==> src/rtl/riscv_pkg.sv <==
// Shared encodings for the multicycle RV32I core: FSM states, opcodes, mux selects, ALU controls.
// Latency: n/a (constants and a pure combinational helper).
// Backpressure: none.
package riscv_pkg;

  // Controller FSM states
  localparam logic [3:0] S_FETCH    = 4'd0;
  localparam logic [3:0] S_DECODE   = 4'd1;
  localparam logic [3:0] S_MEMADR   = 4'd2;
  localparam logic [3:0] S_MEMREAD  = 4'd3;
  localparam logic [3:0] S_MEMWB    = 4'd4;
  localparam logic [3:0] S_MEMWRITE = 4'd5;
  localparam logic [3:0] S_EXECUTER = 4'd6;
  localparam logic [3:0] S_EXECUTEI = 4'd7;
  localparam logic [3:0] S_ALUWB    = 4'd8;
  localparam logic [3:0] S_BEQ      = 4'd9;
  localparam logic [3:0] S_JAL      = 4'd10;

  // Opcodes
  localparam logic [6:0] OP_LW   = 7'b0000011;
  localparam logic [6:0] OP_SW   = 7'b0100011;
  localparam logic [6:0] OP_R    = 7'b0110011;
  localparam logic [6:0] OP_I    = 7'b0010011;
  localparam logic [6:0] OP_LUI  = 7'b0110111;
  localparam logic [6:0] OP_BEQ  = 7'b1100011;
  localparam logic [6:0] OP_JAL  = 7'b1101111;

  // ALU operation class handed to the ALU decoder
  localparam logic [1:0] ALUOP_ADD   = 2'b00;
  localparam logic [1:0] ALUOP_SUB   = 2'b01;
  localparam logic [1:0] ALUOP_FUNCT = 2'b10;
  localparam logic [1:0] ALUOP_PASS  = 2'b11;

  // ALU control
  localparam logic [2:0] ALU_AND   = 3'b000;
  localparam logic [2:0] ALU_OR    = 3'b001;
  localparam logic [2:0] ALU_ADD   = 3'b010;
  localparam logic [2:0] ALU_PASSB = 3'b011;
  localparam logic [2:0] ALU_SUB   = 3'b110;
  localparam logic [2:0] ALU_SLT   = 3'b111;

  // Immediate formats
  localparam logic [2:0] IMM_I = 3'b000;
  localparam logic [2:0] IMM_S = 3'b001;
  localparam logic [2:0] IMM_B = 3'b010;
  localparam logic [2:0] IMM_J = 3'b011;
  localparam logic [2:0] IMM_U = 3'b100;

  // Datapath mux selects
  localparam logic [1:0] SRCA_PC    = 2'b00;
  localparam logic [1:0] SRCA_OLDPC = 2'b01;
  localparam logic [1:0] SRCA_RD1   = 2'b10;
  localparam logic [1:0] SRCB_RD2   = 2'b00;
  localparam logic [1:0] SRCB_IMM   = 2'b01;
  localparam logic [1:0] SRCB_FOUR  = 2'b10;
  localparam logic [1:0] RES_ALUOUT = 2'b00;
  localparam logic [1:0] RES_DATA   = 2'b01;
  localparam logic [1:0] RES_ALURES = 2'b10;

  // Immediate format implied by the opcode; unknown opcodes fall back to I
  function automatic logic [2:0] imm_sel(input logic [6:0] op);
    case (op)
      OP_LW, OP_I: imm_sel = IMM_I;
      OP_SW:       imm_sel = IMM_S;
      OP_BEQ:      imm_sel = IMM_B;
      OP_JAL:      imm_sel = IMM_J;
      OP_LUI:      imm_sel = IMM_U;
      default:     imm_sel = IMM_I;
    endcase
  endfunction

endpackage

==> src/rtl/alu_decoder.sv <==
// Maps the controller's ALU operation class plus funct fields to an ALU control code.
// Latency: purely combinational.
// Backpressure: none.
module alu_decoder
  import riscv_pkg::*;
(
  input  logic [1:0] aluop,
  input  logic [2:0] funct3,
  input  logic       funct7b5,
  input  logic       opb5,
  output logic [2:0] alucontrol,
  output logic       illegal
);

  // Fixed classes pass straight through; the funct class decodes funct3 (sub only for R-type)
  always_comb begin
    alucontrol = ALU_ADD;
    illegal    = 1'b0;
    case (aluop)
      ALUOP_ADD:  alucontrol = ALU_ADD;
      ALUOP_SUB:  alucontrol = ALU_SUB;
      ALUOP_PASS: alucontrol = ALU_PASSB;
      default: begin
        case (funct3)
          3'b000:  alucontrol = (opb5 & funct7b5) ? ALU_SUB : ALU_ADD;
          3'b010:  alucontrol = ALU_SLT;
          3'b110:  alucontrol = ALU_OR;
          3'b111:  alucontrol = ALU_AND;
          default: begin
            alucontrol = ALU_ADD;
            illegal    = 1'b1;
          end
        endcase
      end
    endcase
  end

endmodule

==> src/rtl/multicycle_controller.sv <==
// Moore FSM sequencing RV32I instructions through fetch/decode/execute/memory/writeback.
// Latency: lw 5, sw/R/I/lui/jal 4, beq 3, illegal 2 cycles; outputs combinational from state.
// Backpressure: none; every state advances each cycle, reset low forces all outputs to 0.
module multicycle_controller
  import riscv_pkg::*;
(
  input  logic       clk,
  input  logic       reset_n,
  input  logic [6:0] op,
  input  logic [2:0] funct3,
  input  logic       funct7b5,
  input  logic       zero,
  output logic [2:0] immsrc,
  output logic [1:0] alusrca,
  output logic [1:0] alusrcb,
  output logic [1:0] resultsrc,
  output logic       adrsrc,
  output logic [2:0] alucontrol,
  output logic       irwrite,
  output logic       pcwrite,
  output logic       regwrite,
  output logic       memwrite,
  output logic       illegal
);

  logic [3:0] state, state_nxt;
  logic [1:0] aluop, srca, srcb, rsrc;
  logic       adr, irw, regw, memw, pcupdate, branch, ill_op, ill_funct;
  logic [2:0] alu_ctl;

  // State register; reset abandons any in-flight instruction
  always_ff @(posedge clk or negedge reset_n) begin
    if (!reset_n) state <= S_FETCH;
    else          state <= state_nxt;
  end

  // Per-state control outputs and next-state selection
  always_comb begin
    state_nxt = S_FETCH;
    aluop     = ALUOP_ADD;
    srca      = SRCA_PC;
    srcb      = SRCB_RD2;
    rsrc      = RES_ALUOUT;
    adr       = 1'b0;
    irw       = 1'b0;
    regw      = 1'b0;
    memw      = 1'b0;
    pcupdate  = 1'b0;
    branch    = 1'b0;
    ill_op    = 1'b0;
    case (state)
      S_FETCH: begin
        irw       = 1'b1;
        srcb      = SRCB_FOUR;
        rsrc      = RES_ALURES;
        pcupdate  = 1'b1;
        state_nxt = S_DECODE;
      end
      S_DECODE: begin
        // ALU computes the branch target from OldPC + imm while decoding
        srca = SRCA_OLDPC;
        srcb = SRCB_IMM;
        case (op)
          OP_LW, OP_SW: state_nxt = S_MEMADR;
          OP_R:         state_nxt = S_EXECUTER;
          OP_I, OP_LUI: state_nxt = S_EXECUTEI;
          OP_BEQ:       state_nxt = S_BEQ;
          OP_JAL:       state_nxt = S_JAL;
          default: begin
            state_nxt = S_FETCH;
            ill_op    = 1'b1;
          end
        endcase
      end
      S_MEMADR: begin
        srca      = SRCA_RD1;
        srcb      = SRCB_IMM;
        state_nxt = (op == OP_LW) ? S_MEMREAD : S_MEMWRITE;
      end
      S_MEMREAD: begin
        adr       = 1'b1;
        state_nxt = S_MEMWB;
      end
      S_MEMWB: begin
        rsrc      = RES_DATA;
        regw      = 1'b1;
        state_nxt = S_FETCH;
      end
      S_MEMWRITE: begin
        adr       = 1'b1;
        memw      = 1'b1;
        state_nxt = S_FETCH;
      end
      S_EXECUTER: begin
        srca      = SRCA_RD1;
        aluop     = ALUOP_FUNCT;
        state_nxt = S_ALUWB;
      end
      S_EXECUTEI: begin
        srca      = SRCA_RD1;
        srcb      = SRCB_IMM;
        aluop     = (op == OP_LUI) ? ALUOP_PASS : ALUOP_FUNCT;
        state_nxt = S_ALUWB;
      end
      S_ALUWB: begin
        regw      = 1'b1;
        state_nxt = S_FETCH;
      end
      S_BEQ: begin
        srca      = SRCA_RD1;
        aluop     = ALUOP_SUB;
        branch    = 1'b1;
        state_nxt = S_FETCH;
      end
      S_JAL: begin
        // Link value OldPC + 4 goes to ALUOut; PC takes the target computed in DECODE
        srca      = SRCA_OLDPC;
        srcb      = SRCB_FOUR;
        pcupdate  = 1'b1;
        state_nxt = S_ALUWB;
      end
      default: state_nxt = S_FETCH;
    endcase
  end

  alu_decoder u_alu_decoder (
    .aluop      (aluop),
    .funct3     (funct3),
    .funct7b5   (funct7b5),
    .opb5       (op[5]),
    .alucontrol (alu_ctl),
    .illegal    (ill_funct)
  );

  // Every output is held at zero while reset is asserted
  assign immsrc     = reset_n ? imm_sel(op) : 3'b000;
  assign alusrca    = reset_n ? srca : 2'b00;
  assign alusrcb    = reset_n ? srcb : 2'b00;
  assign resultsrc  = reset_n ? rsrc : 2'b00;
  assign adrsrc     = reset_n & adr;
  assign alucontrol = reset_n ? alu_ctl : 3'b000;
  assign irwrite    = reset_n & irw;
  assign pcwrite    = reset_n & (pcupdate | (branch & zero));
  assign regwrite   = reset_n & regw;
  assign memwrite   = reset_n & memw;
  assign illegal    = reset_n & (ill_op | ill_funct);

endmodule

==> config.mk <==
export PLATFORM = ihp-sg13g2
export DESIGN_NAME = multicycle_controller
export DESIGN_NICKNAME = d
export VERILOG_FILES = /design/src/rtl/riscv_pkg.sv /design/src/rtl/alu_decoder.sv /design/src/rtl/multicycle_controller.sv
export SDC_FILE = /design/constraint.sdc
export NUM_CORES = 1
export LEC_CHECK = 0
export BUFFER_PORTS_ARGS = -buffer_cell sg13g2_buf_1
export CORE_AREA = 24 24 87 90
export DETAILED_ROUTE_END_ITERATION = 8
export DIE_AREA = 0 0 111 114
export PLACE_DENSITY = 0.55
export SETUP_SLACK_MARGIN = 0.2
export SLEW_MARGIN = 20
export SYNTH_ARGS = -nofsm -noshare
export SYNTH_HDL_FRONTEND = slang
export SYNTH_SLANG_ARGS = --single-unit
==> constraint.sdc <==
create_clock -name clk -period 1.15 [get_ports clk]
set_clock_uncertainty 0.1 [all_clocks]
set_input_delay 0.115 -clock clk [delete_from_list [all_inputs] [get_ports clk]]
set_output_delay 0.115 -clock clk [all_outputs]
set_load 0.01 [all_outputs]
Word level (Yosys, flattened, before mapping)

Index checks and enable logic that the tools add are counted.

Eq/ne operators: 22
Bitwise gates (word level): 10
Reductions and logical operators: 15
Muxes and demuxes: 27

Operators with widths:

| cell               | number |
|---|---|
| $pmux 4 s5         | 2 |
| $pmux 3 s4         | 2 |
| $eq 7x6->1 const B | 3 |
| $eq 4x3->1 const B | 4 |
| $eq 7x7->1 const B | 2 |
| $eq 4x4->1 const B | 3 |
| $mux 3             | 4 |
| $pmux 2 s2         | 3 |
| $reduce_or 2->1    | 6 |
| $mux 1             | 11 |
| $pmux 3 s3         | 1 |
| $reduce_or 3->1    | 3 |
| $and 1x1->1        | 8 |
| $eq 4x2->1 const B | 2 |
| $reduce_or 4->1    | 2 |
| $eq 7x2->1 const B | 1 |
| $eq 7x5->1 const B | 1 |
| $reduce_or 7->1    | 1 |
| $eq 3x3->1 const B | 2 |
| $mux 2             | 3 |
| $pmux 2 s3         | 1 |
| $eq 4x1->1 const B | 1 |
| $logic_not 4->1    | 1 |
| $eq 3x2->1 const B | 1 |
| other kinds (5)    | 6 |

Logic and storage cells: 75
Flip-flop bits (word level): 4
Output and inout port bits: 18

Longest topological paths before layout

Gate-level depths: netlist of the first run.

Depth after elaboration: 8
Depth in mapped cells: 5
Mapped depth without buffers: 4

Cells and area by module

Synthesis of the first run repeated with hierarchy kept, for this count alone.

Cell total of the unflattened synthesis: 115
Area total of the unflattened synthesis: 1240.9 um2

Modules (own cells, without submodules):

| module                | instances | cells an instance | sequential area each (um2) | area an instance (um2) |
|---|---|---|---|---|
| multicycle_controller | 1         | 103               | 196.0                      | 1110.3 |
| alu_decoder           | 1         | 12                | 0.0                        | 130.6 |

Worst setup path after synthesis of the first run

No wires, ideal clock.

Path kind: register to output
From: register state[2]
To: output port alucontrol[1]
Arrival time: 718 ps
Cell stages (with the launch flop): 6
Setup slack: 217 ps
Buffers on the path: 1
Cells stage by stage: dfrbpq_1 -> buf_4 -> nor2b_1 -> and2_1 -> nand4_1 -> and2_1

Longest elaborated chain between the ends: 5

Ends and longest elaborated chain:

| item                                            | RTL line                     | source |
|---|---|---|
| start, declared                                 | multicycle_controller.sv:26  | `logic [3:0] state, state_nxt;` |
| start signal, assigned                          | multicycle_controller.sv:34  | `else state <= state_nxt;` |
| $eq 4x4->1 / $eq 4x3->1 (equally long branches) | multicycle_controller.sv:51  | `case (state)` |
| $pmux 2 s3 *                                    | multicycle_controller.sv:51  |  |
| $eq 2x2->1, or another cell as far along        | alu_decoder.sv:19            | `case (aluop)` |
| $pmux 3 s3 *                                    | alu_decoder.sv:19            |  |
| $mux 3 *                                        | multicycle_controller.sv:141 | `assign alucontrol = reset_n ? alu_ctl : 3'b000;` |
| end, declared                                   | multicycle_controller.sv:18  | `output logic [2:0] alucontrol,` |

Mark *: on every way between the ends. The rest lies on a longest branch, timed or not.

Worst setup path after layout of the first run

From: register state[0]
To: output port alucontrol[1]

The elaborated chain is that of the path after synthesis.

==> impl_metrics.toml, run 1 <==
[layout]
largest_reg_flops = 4
postLayoutCoreUtil_pct = 50.5
syn2layout_area_growth_pct = 67.9
top_register = "state"
layout-drive-gt1-share_pct = 34.9
largestRegisters = "state (4)"
antennaDiodeCount = 0
nets = 188

[power_and_ir_drop]
p_int_w = 0.000470
p_seq_share_pct = 32.2
netSwitchingFraction_pct = 38.0
p_comb_share_pct = 55.7
p_switching_w = 0.000289
power_density_nw_per_um2 = 395
peakVddDrop_v = 0.00407
p_leak_nw = 127
clkPwrFrac_pct = 12.1
p_total_w = 0.000759

[routing]
wl_metal3_um = 1490
routed_wl_um = 3960
wl_metal2_um = 2390
drc_errors = 0
vias = 957
routedWlPerCell_um = 23.0
drt_first_pass_iters = 4
viasPerCell = 5.56
drtAntennaViolNets = 0
route.metal4.wl_um = 77
drt_iter0_markers = 85

[worst_setup_path]
cp.arrival_ns = 0.92
crit_type = "reg2out"
crit_fanout = 6
cp-start-kind = "flop"
cp-end-kind = "output port"
required_ns = 0.94

[placement]
pre_cts_ws_ns = 0.0319
hpwlAfterDp_um = 3010
portBuffers = 31
gp_congestion = 0.519

[global_routing]
antenna_found_initial = 0
grt-ovfl-total = 0
grt_max_degree = 9
grt_pass1_vias = 952
grt_pass1_wl_um = 6030
gr-usage-all-layers_pct = 4.27

[clock_network]
cts_root_buf = "buf_2"
cts_buffer_depth = 2
cts-htree-levels = 1
cts_tree = "built"
cts.clk_slew.worst_paths_ns = 0.04
clk_latency_ns = 0.14
clock_sink_count = 4
cts_buffers = 3
cts_hold_buf = 0

[sta]
min_period_over_period_pct = 98.5
drv_slew = 0
rsz0062_at_grt = "yes"
hold_violations = 0
relSlewSlack_pct = 93.5
layout_min_cycle_time_ns = 1.13
setup_tns_ns = 0
timing.final.ws_setup_ns = 0.0174
worstMarginPinSlew_ns = 0.162
drv_fanout = 0
fmax_ghz = 0.883
setup_viol = 0

[synthesis]
postSynthAreaPerCell_um2 = 11.1
synth_top_area_cell = "dfrbpq_1"
synth_top_cell_area_share_pct = 17.1
ys_ff_latch = 4
yosysWarnings = 1
ys_top_cells_by_area = "dfrbpq_1 17%, nor3_1 7.1%, a21oi_1 6.3%"
syn_area_um2 = 1140
ys_seq_area_share_pct = 17.1
synth_nets = 117
yosysUniqueCellTypes = 27
synthCells = 103

[floorplanning]
tapCellCount = 0
rows = 16
die_y_um = 114
io_pins = 32
dieArea_um2 = 12700
initial_core_util_pct = 30.1
coreArea_um2 = 3800
die_w_um = 111

[run]
drv_cap = 0

[status]
outcome = "finished, final reports clean"

[min_path]
min_path_type = "in2reg"
## power groups by stage
stage | Clock, W | Sequential [W] | Combinational (W)
floorplan | 0 | 0.000226 | 0.000197
global placement | 0 | 0.000237 | 0.000315
detailed placement | 0 | 0.000239 | 0.000323
CTS | 0.0000917 | 0.000244 | 0.000370
global route | 0.000104 | 0.000247 | 0.000464
finish | 0.0000919 | 0.000245 | 0.000422
## area by class of cell
class | instances | area (um2)
multi-input cells | 86 | 925
repair buffers | 72 | 724
clock buffers | 3 | 27.2
inverters | 7 | 41.7
fillers | 251 | 1880
flip-flops and latches | 4 | 201
## stage by stage
step / hold slack (ns) / instances / instance area (um2)
finish: 0.163 / 172 / 1920
global route: 0.163 / 172 / 1920
CTS: 0.180 / 168 / 1740
detailed placement: 0.314 / 150 / 1460
global placement: 0.306 / 150 / 1460
floorplan: 0.112 / 103 / 1140
## logic make-up after synthesis
logic type                Yosys count  synth area share [%]
and+or+nand+nor                    63                  51.7
AOI/OAI and AO/OA                  18                  14.8
buffers and inverters              13                  9.68
xor gates and xnor gates            4                  5.08
DFF                                 4                  17.1
muxes                               1                  1.59
## path summary, 6_finish.rpt
kind	end	slack [ns]	startpoint	cells after the start
min in group asynchronous	state[0]	0.17	reset_n	2
max	alucontrol[1]	0.02	state[0]	6
max reg2reg	state[1]	0.27	state[2]	4
max in group asynchronous	state[1]	0.70	reset_n	2
min reg2reg	state[0]	0.31	state[2]	2
min	state[0]	0.16	op[5]	5
## per-layer routing
metal	part of all wire, %	GRT usage [%]
Metal5	0	0
Metal4	1.9	0
Metal3	38	6.02
Metal2	60	11.9
## cells in the mapped netlist (all sizes together)
master,number
nor3,9
a21oi,8
nand2,8
nor2,8
o21ai,8
inv,7
nand2b,7
nand3,7
buf,6
nor4,5
and2,4
dfrbpq,4
nor2b,4
nand3b,3
nand4,2
or4,2
xnor2,2
xor2,2
a21o,1
a22oi,1
and3,1
and4,1
mux2,1
or2,1
or3,1
## layout by cell type (no fill, tap or decap), drive strengths merged
master,instances
buf,75
nor3,9
o21ai,8
a21oi,8
nand2,8
nor2,8
nand2b,7
nand3,7
inv,7
nor4,5
and2,4
nor2b,4
dfrbpq,4
nand3b,3
nand4,2
xor2,2
xnor2,2
or4,2
a22oi,1
a21o,1
and4,1
and3,1
or2,1
or3,1
mux2,1
## timing repair
action	4_1_cts	5_1_grt
pin swaps	13	6
hold endpoints to repair	0	0
setup buffers	15	4
gates resized for setup	43	22
gates cloned	0	0
setup endpoints to repair	19	21
## worst max-delay path: stages (launching register included)
cell,delay (ns)
dfrbpq_2,0.22
inv_2,0.04
or4_1,0.19
buf_2,0.10
nand4_1,0.05
and2_1,0.09
buf_2,0.08
No activity file was read; power rests on OpenSTA's default activity.
==> run 2: changes to the inputs <==
--- a/config.mk
+++ b/config.mk
@@ -5,11 +5,11 @@
 export SDC_FILE = /design/constraint.sdc
 export NUM_CORES = 1
 export LEC_CHECK = 0
-export BUFFER_PORTS_ARGS = -buffer_cell sg13g2_buf_1
 export CORE_AREA = 24 24 87 90
 export DETAILED_ROUTE_END_ITERATION = 8
 export DIE_AREA = 0 0 111 114
-export PLACE_DENSITY = 0.55
+export DONT_BUFFER_PORTS = 1
+export PLACE_DENSITY = 0.45
 export SETUP_SLACK_MARGIN = 0.2
 export SLEW_MARGIN = 20
 export SYNTH_ARGS = -nofsm -noshare
==> run 2 against run 1 <==
- non-clock buffer count decreased by 43
- sequential share of layout area is 2.4 points higher
- count of clock-buffer cells in the layout unchanged
- die area is the same
- critical path depth decreased by 2
- total power fell by 11%
- critical path type unchanged
- critical endpoint is now alucontrol[0]
- largest cell class unchanged
- highest routed layer unchanged
==> impl_metrics.toml, run 2 (synthesized netlist as in run 1, its figures left out) <==
[placement]
gp_congestion = 0.514
postPlaceCellArea_um2 = 1170
pre_cts_ws_ns = 0.128
portBuffers = 0
hpwlAfterDp_um = 2700

[floorplanning]
initial_core_util_pct = 30.1
io_pins = 32
die_w_um = 111
tapCellCount = 0
die_y_um = 114
rows = 16
coreArea_um2 = 3800
dieArea_um2 = 12700

[global_routing]
grt_max_degree = 9
gr-usage-all-layers_pct = 3.91
antenna_found_initial = 0
grt_pass1_vias = 828
grt_pass1_wl_um = 5520
grt-ovfl-total = 0

[routing]
vias = 797
drc_errors = 0
routed_wl_um = 3470
drt_iter0_markers = 81
drtAntennaViolNets = 0
viasPerCell = 6.18
routedWlPerCell_um = 26.9
drt_first_pass_iters = 4

[worst_setup_path]
required_ns = 0.94
cp-start-kind = "flop"
cp.arrival_ns = 0.83
crit_type = "reg2out"
cp-end-kind = "output port"
reg2reg_depth = 9
crit_fanout = 6

[sta]
drv_slew = 0
drv_fanout = 0
worstMarginPinSlew_ns = 0.189
setup_viol = 0
setup_tns_ns = 0
fmax_ghz = 0.955
relSlewSlack_pct = 92.5
hold_violations = 0
min_period_over_period_pct = 91.1
fin_hold_ws_ns = 0.0214
layout_min_cycle_time_ns = 1.05
timing.final.ws_setup_ns = 0.102
rsz0062_at_grt = "yes"

[power_and_ir_drop]
power_density_nw_per_um2 = 429
peakVddDrop_v = 0.00207
p_leak_nw = 147
p_total_w = 0.000674

[run]
drv_cap = 0

[clock_network]
cts.clk_slew.worst_paths_ns = 0.03
cts_root_buf = "buf_2"
cts_buffers = 3
cts-htree-levels = 1
cts_tree = "built"
cts_buffer_depth = 2
clk_latency_ns = 0.13
clock_sink_count = 4

[min_path]
min_path_type = "in2reg"
hold_depth = 3

[layout]
top_register = "state"
largest_reg_flops = 4
layout-drive-gt1-share_pct = 34.1
syn2layout_area_growth_pct = 37.5
nets = 145
largestRegisters = "state (4)"
most-common-layout-cells = "15 x buf_1, 8 x o21ai_1, 7 x nand2b_1, 7 x nand3_1, 7 x buf_2"
finish.instance_area_um2 = 1570
antennaDiodeCount = 0
layout_commonest_cell = "buf_1"

[status]
outcome = "finished, final reports clean"
## run 2: area by class of cell
| type | instances | area [um2] |
|---|---|---|
| Fill cell | 258 | 2230 |
| Clock buffer | 3 | 27.2 |
| Multi-Input combinational cell | 86 | 953 |
| Sequential cell | 4 | 203 |
| Inverter | 7 | 41.7 |
| Timing Repair Buffer | 29 | 347 |
## run 2: layer usage
metal	wire, um	global-route usage (%)
Metal2	2050	11.1
Metal3	1370	5.31
Metal4	49	0
Metal5	0	0
## run 2: through the flow
step / util, % / std cells
6_report: 41.3 / 129
2_1_floorplan: - / 103
4_1_cts: 39.1 / 126
5_1_grt: 41.3 / 129
3_5_place_dp: 30.7 / 110
3_3_place_gp: 30.7 / 110
## run 2: final timing paths
check                      startpoint       endpoint  slack [ns]
setup / recovery             state[0]  alucontrol[0]        0.10
hold / removal                  op[4]       state[3]        0.02
setup reg to reg             state[2]       state[1]        0.13
hold reg to reg              state[3]       state[0]        0.31
max in group asynchronous     reset_n       state[2]        0.48
min in group asynchronous     reset_n       state[3]        0.45
## run 2: worst max-delay path: stages (launching register included)
cell and delay (ns):
dfrbpq_2 0.21, inv_2 0.04, or4_1 0.21, o21ai_1 0.06, and4_1 0.18
## run 2: power breakdown
part	switching [W]	internal, W	total [W]
combinational	0.000192	0.000155	0.000347
clock	0.0000333	0.0000508	0.0000842
sequential	0.0000208	0.000222	0.000243
total	0.000246	0.000428	0.000674
## run 2: repair_timing
| action | CTS | global route |
|---|---|---|
| endpoints found under the setup margin | 16 | 20 |
| hold endpoints to repair | 4 | 0 |
| setup buffers | 12 | 3 |
| hold buffers | 1 | 0 |
| pin swaps | 13 | 9 |
| resized for setup | 41 | 7 |
==> run 3: changes to the inputs <==
==> constraint.sdc (replaced) <==
create_clock -name clk -period 1.15 [get_ports clk]
set_clock_uncertainty 0.1 [all_clocks]
set_input_delay 0.2875 -clock clk [delete_from_list [all_inputs] [get_ports clk]]
set_output_delay 0.2875 -clock clk [all_outputs]
set_load 0.01 [all_outputs]
==> run 3 against run 2 <==
- cell count increased by 17%
- worst hold slack improved by 0.13 ns
- non-clock buffer count up 21
- the flow now finishes with violations (setup timing)
- global-route usage is 0.099 points higher
- die area unchanged
- largest cell class unchanged
- setup slack lost 0.23 ns
- via count is 6.1% higher
==> impl_metrics.toml, run 3 (synthesized netlist as in run 1, its figures left out) <==
[floorplanning]
die_w_um = 111
dieArea_um2 = 12700
tapCellCount = 0
die_y_um = 114
io_pins = 32
initial_core_util_pct = 30.1
rows = 16
coreArea_um2 = 3800

[global_routing]
grt_max_degree = 11
antenna_found_initial = 0
gr-usage-all-layers_pct = 4.01
grt_pass1_wl_um = 5670
grt_pass1_vias = 884
grt-ovfl-total = 0

[clock_network]
clock_sink_count = 4
cts-htree-levels = 1
cts_buffers = 3
clk_latency_ns = 0.14
cts_buffer_depth = 2
cts_root_buf = "buf_2"
cts.clk_slew.worst_paths_ns = 0.03
cts_tree = "built"

[layout]
syn2layout_area_growth_pct = 60.5
num-fill-cells = 249
seqCellArea_um2 = 203
top_register = "state"
layout_commonest_cell = "buf_1"
largestRegisters = "state (4)"
finish.instance_area_um2 = 1830
largest_reg_flops = 4
multi_input_area_um2 = 987
layout-drive-gt1-share_pct = 41.1
most-common-layout-cells = "28 x buf_1, 15 x buf_2, 11 x buf_8"
antennaDiodeCount = 0
nets = 166

[worst_setup_path]
path_cells = "buf_1, nor2b_2, and2_2, nand3_1, a21oi_2"
crit_fanout = 4
crit_type = "reg2out"
path_delay_family = "simple AND/OR/NAND/NOR gates"
required_ns = 0.76
cp-end-kind = "output port"
reg2reg_depth = 12
worst_path_max_delay_cell = "dfrbpq_2"
cp_num_buf_inv = 1
cp.arrival_ns = 0.89
cp-start-kind = "flop"
crit_cells = 5
max_stage_delay_ns = 0.21

[sta]
fin_hold_ws_ns = 0.147
fmax_ghz = 0.785
relSlewSlack_pct = 92.8
hold_violations = 0
timing.final.ws_setup_ns = -0.124
rsz0062_at_grt = "yes"
setup_viol = 16
drv_slew = 0
min_period_over_period_pct = 111
worstMarginPinSlew_ns = 0.181
drv_fanout = 0
layout_min_cycle_time_ns = 1.27

[placement]
portBuffers = 0
pre_cts_ws_ns = -0.108
hpwlAfterDp_um = 2840
postPlaceCellArea_um2 = 1400
gp_congestion = 0.515

[status]
violations = "setup timing"
outcome = "finished with violations"

[routing]
routedWlPerCell_um = 24.4
vias = 846
wl_metal3_um = 1510
wl_metal2_um = 2100
drtAntennaViolNets = 0
routed_wl_um = 3680
viasPerCell = 5.60
drt_first_pass_iters = 4
drc_errors = 0
route.metal4.wl_um = 57
drt_iter0_markers = 33

[power_and_ir_drop]
peakVddDrop_v = 0.00285
power_density_nw_per_um2 = 448
p_leak_nw = 132
p_total_w = 0.000821

[run]
drv_cap = 0

[min_path]
min_path_type = "in2async"
run 3: changes by cell type in the layout (fill, tap and decap cells not counted), sizes merged:
cell,delta
dlygate4sd3,-1
buf,+23
run 3: worst register-to-register path, stage by stage (launching register included):
cell,delay (ns)
dfrbpq_2,0.21
nor2_2,0.08
buf_1,0.08
buf_1,0.07
buf_1,0.07
buf_2,0.08
buf_8,0.07
buf_8,0.06
buf_8,0.06
buf_8,0.06
nand2_2,0.05
nor2_2,0.05
a21o_1,0.07
run 3: stage by stage:
step / instances / TNS (ns) / utilization, %
floorplan: 103 / -0.166 / -
global placement: 124 / -0.300 / 36.9
detailed placement: 124 / -0.391 / 36.9
CTS: 144 / -0.885 / 43.5
global route: 151 / -2.04 / 48.2
finish: 151 / -0.875 / 48.2
run 3: final timing paths:
| path | from | endpoint | slack (ns) |
|---|---|---|---|
| max | state[2] | alucontrol[2] | -0.12 |
| min | reset_n | state[0] | 0.15 |
| max reg2reg | state[2] | state[1] | -0.06 |
| min reg2reg | state[1] | state[3] | 0.32 |
| max in group asynchronous | reset_n | state[2] | 0.78 |
| min in group clk | op[2] | state[0] | 0.26 |
run 3: timing repair:
item                       CTS  global route
resized for setup           24            20
setup endpoints to repair   20            22
pin swaps                   17            21
hold endpoints to repair     0             0
hold buffers                 0             0
setup buffers               16             7
run 3: final cells by class:
| class | instances | share of cell area [%] |
|---|---|---|
| Timing Repair Buffer | 50 | 30.8 |
| Multi-Input combinational cell | 86 | 53.8 |
| Sequential cell | 4 | 11.1 |
| Inverter | 7 | 2.47 |
| Clock buffer | 4 | 1.88 |
run 3: where the power goes:
| group | total (W) | switching, W | internal [W] |
|---|---|---|---|
| combinational | 0.000485 | 0.000230 | 0.000255 |
| clock | 0.0000954 | 0.0000347 | 0.0000606 |
| sequential | 0.000241 | 0.0000182 | 0.000222 |
run 3: layer usage:
| metal | up-vias | global-route usage, % | part of all wire, % |
|---|---|---|---|
| Metal1 | 459 | - | - |
| Metal2 | 381 | 10.8 | 57 |
| Metal3 | 6 | 5.94 | 41 |
| Metal4 | 0 | 0 | 1.6 |
| Metal5 | - | 0 | 0 |
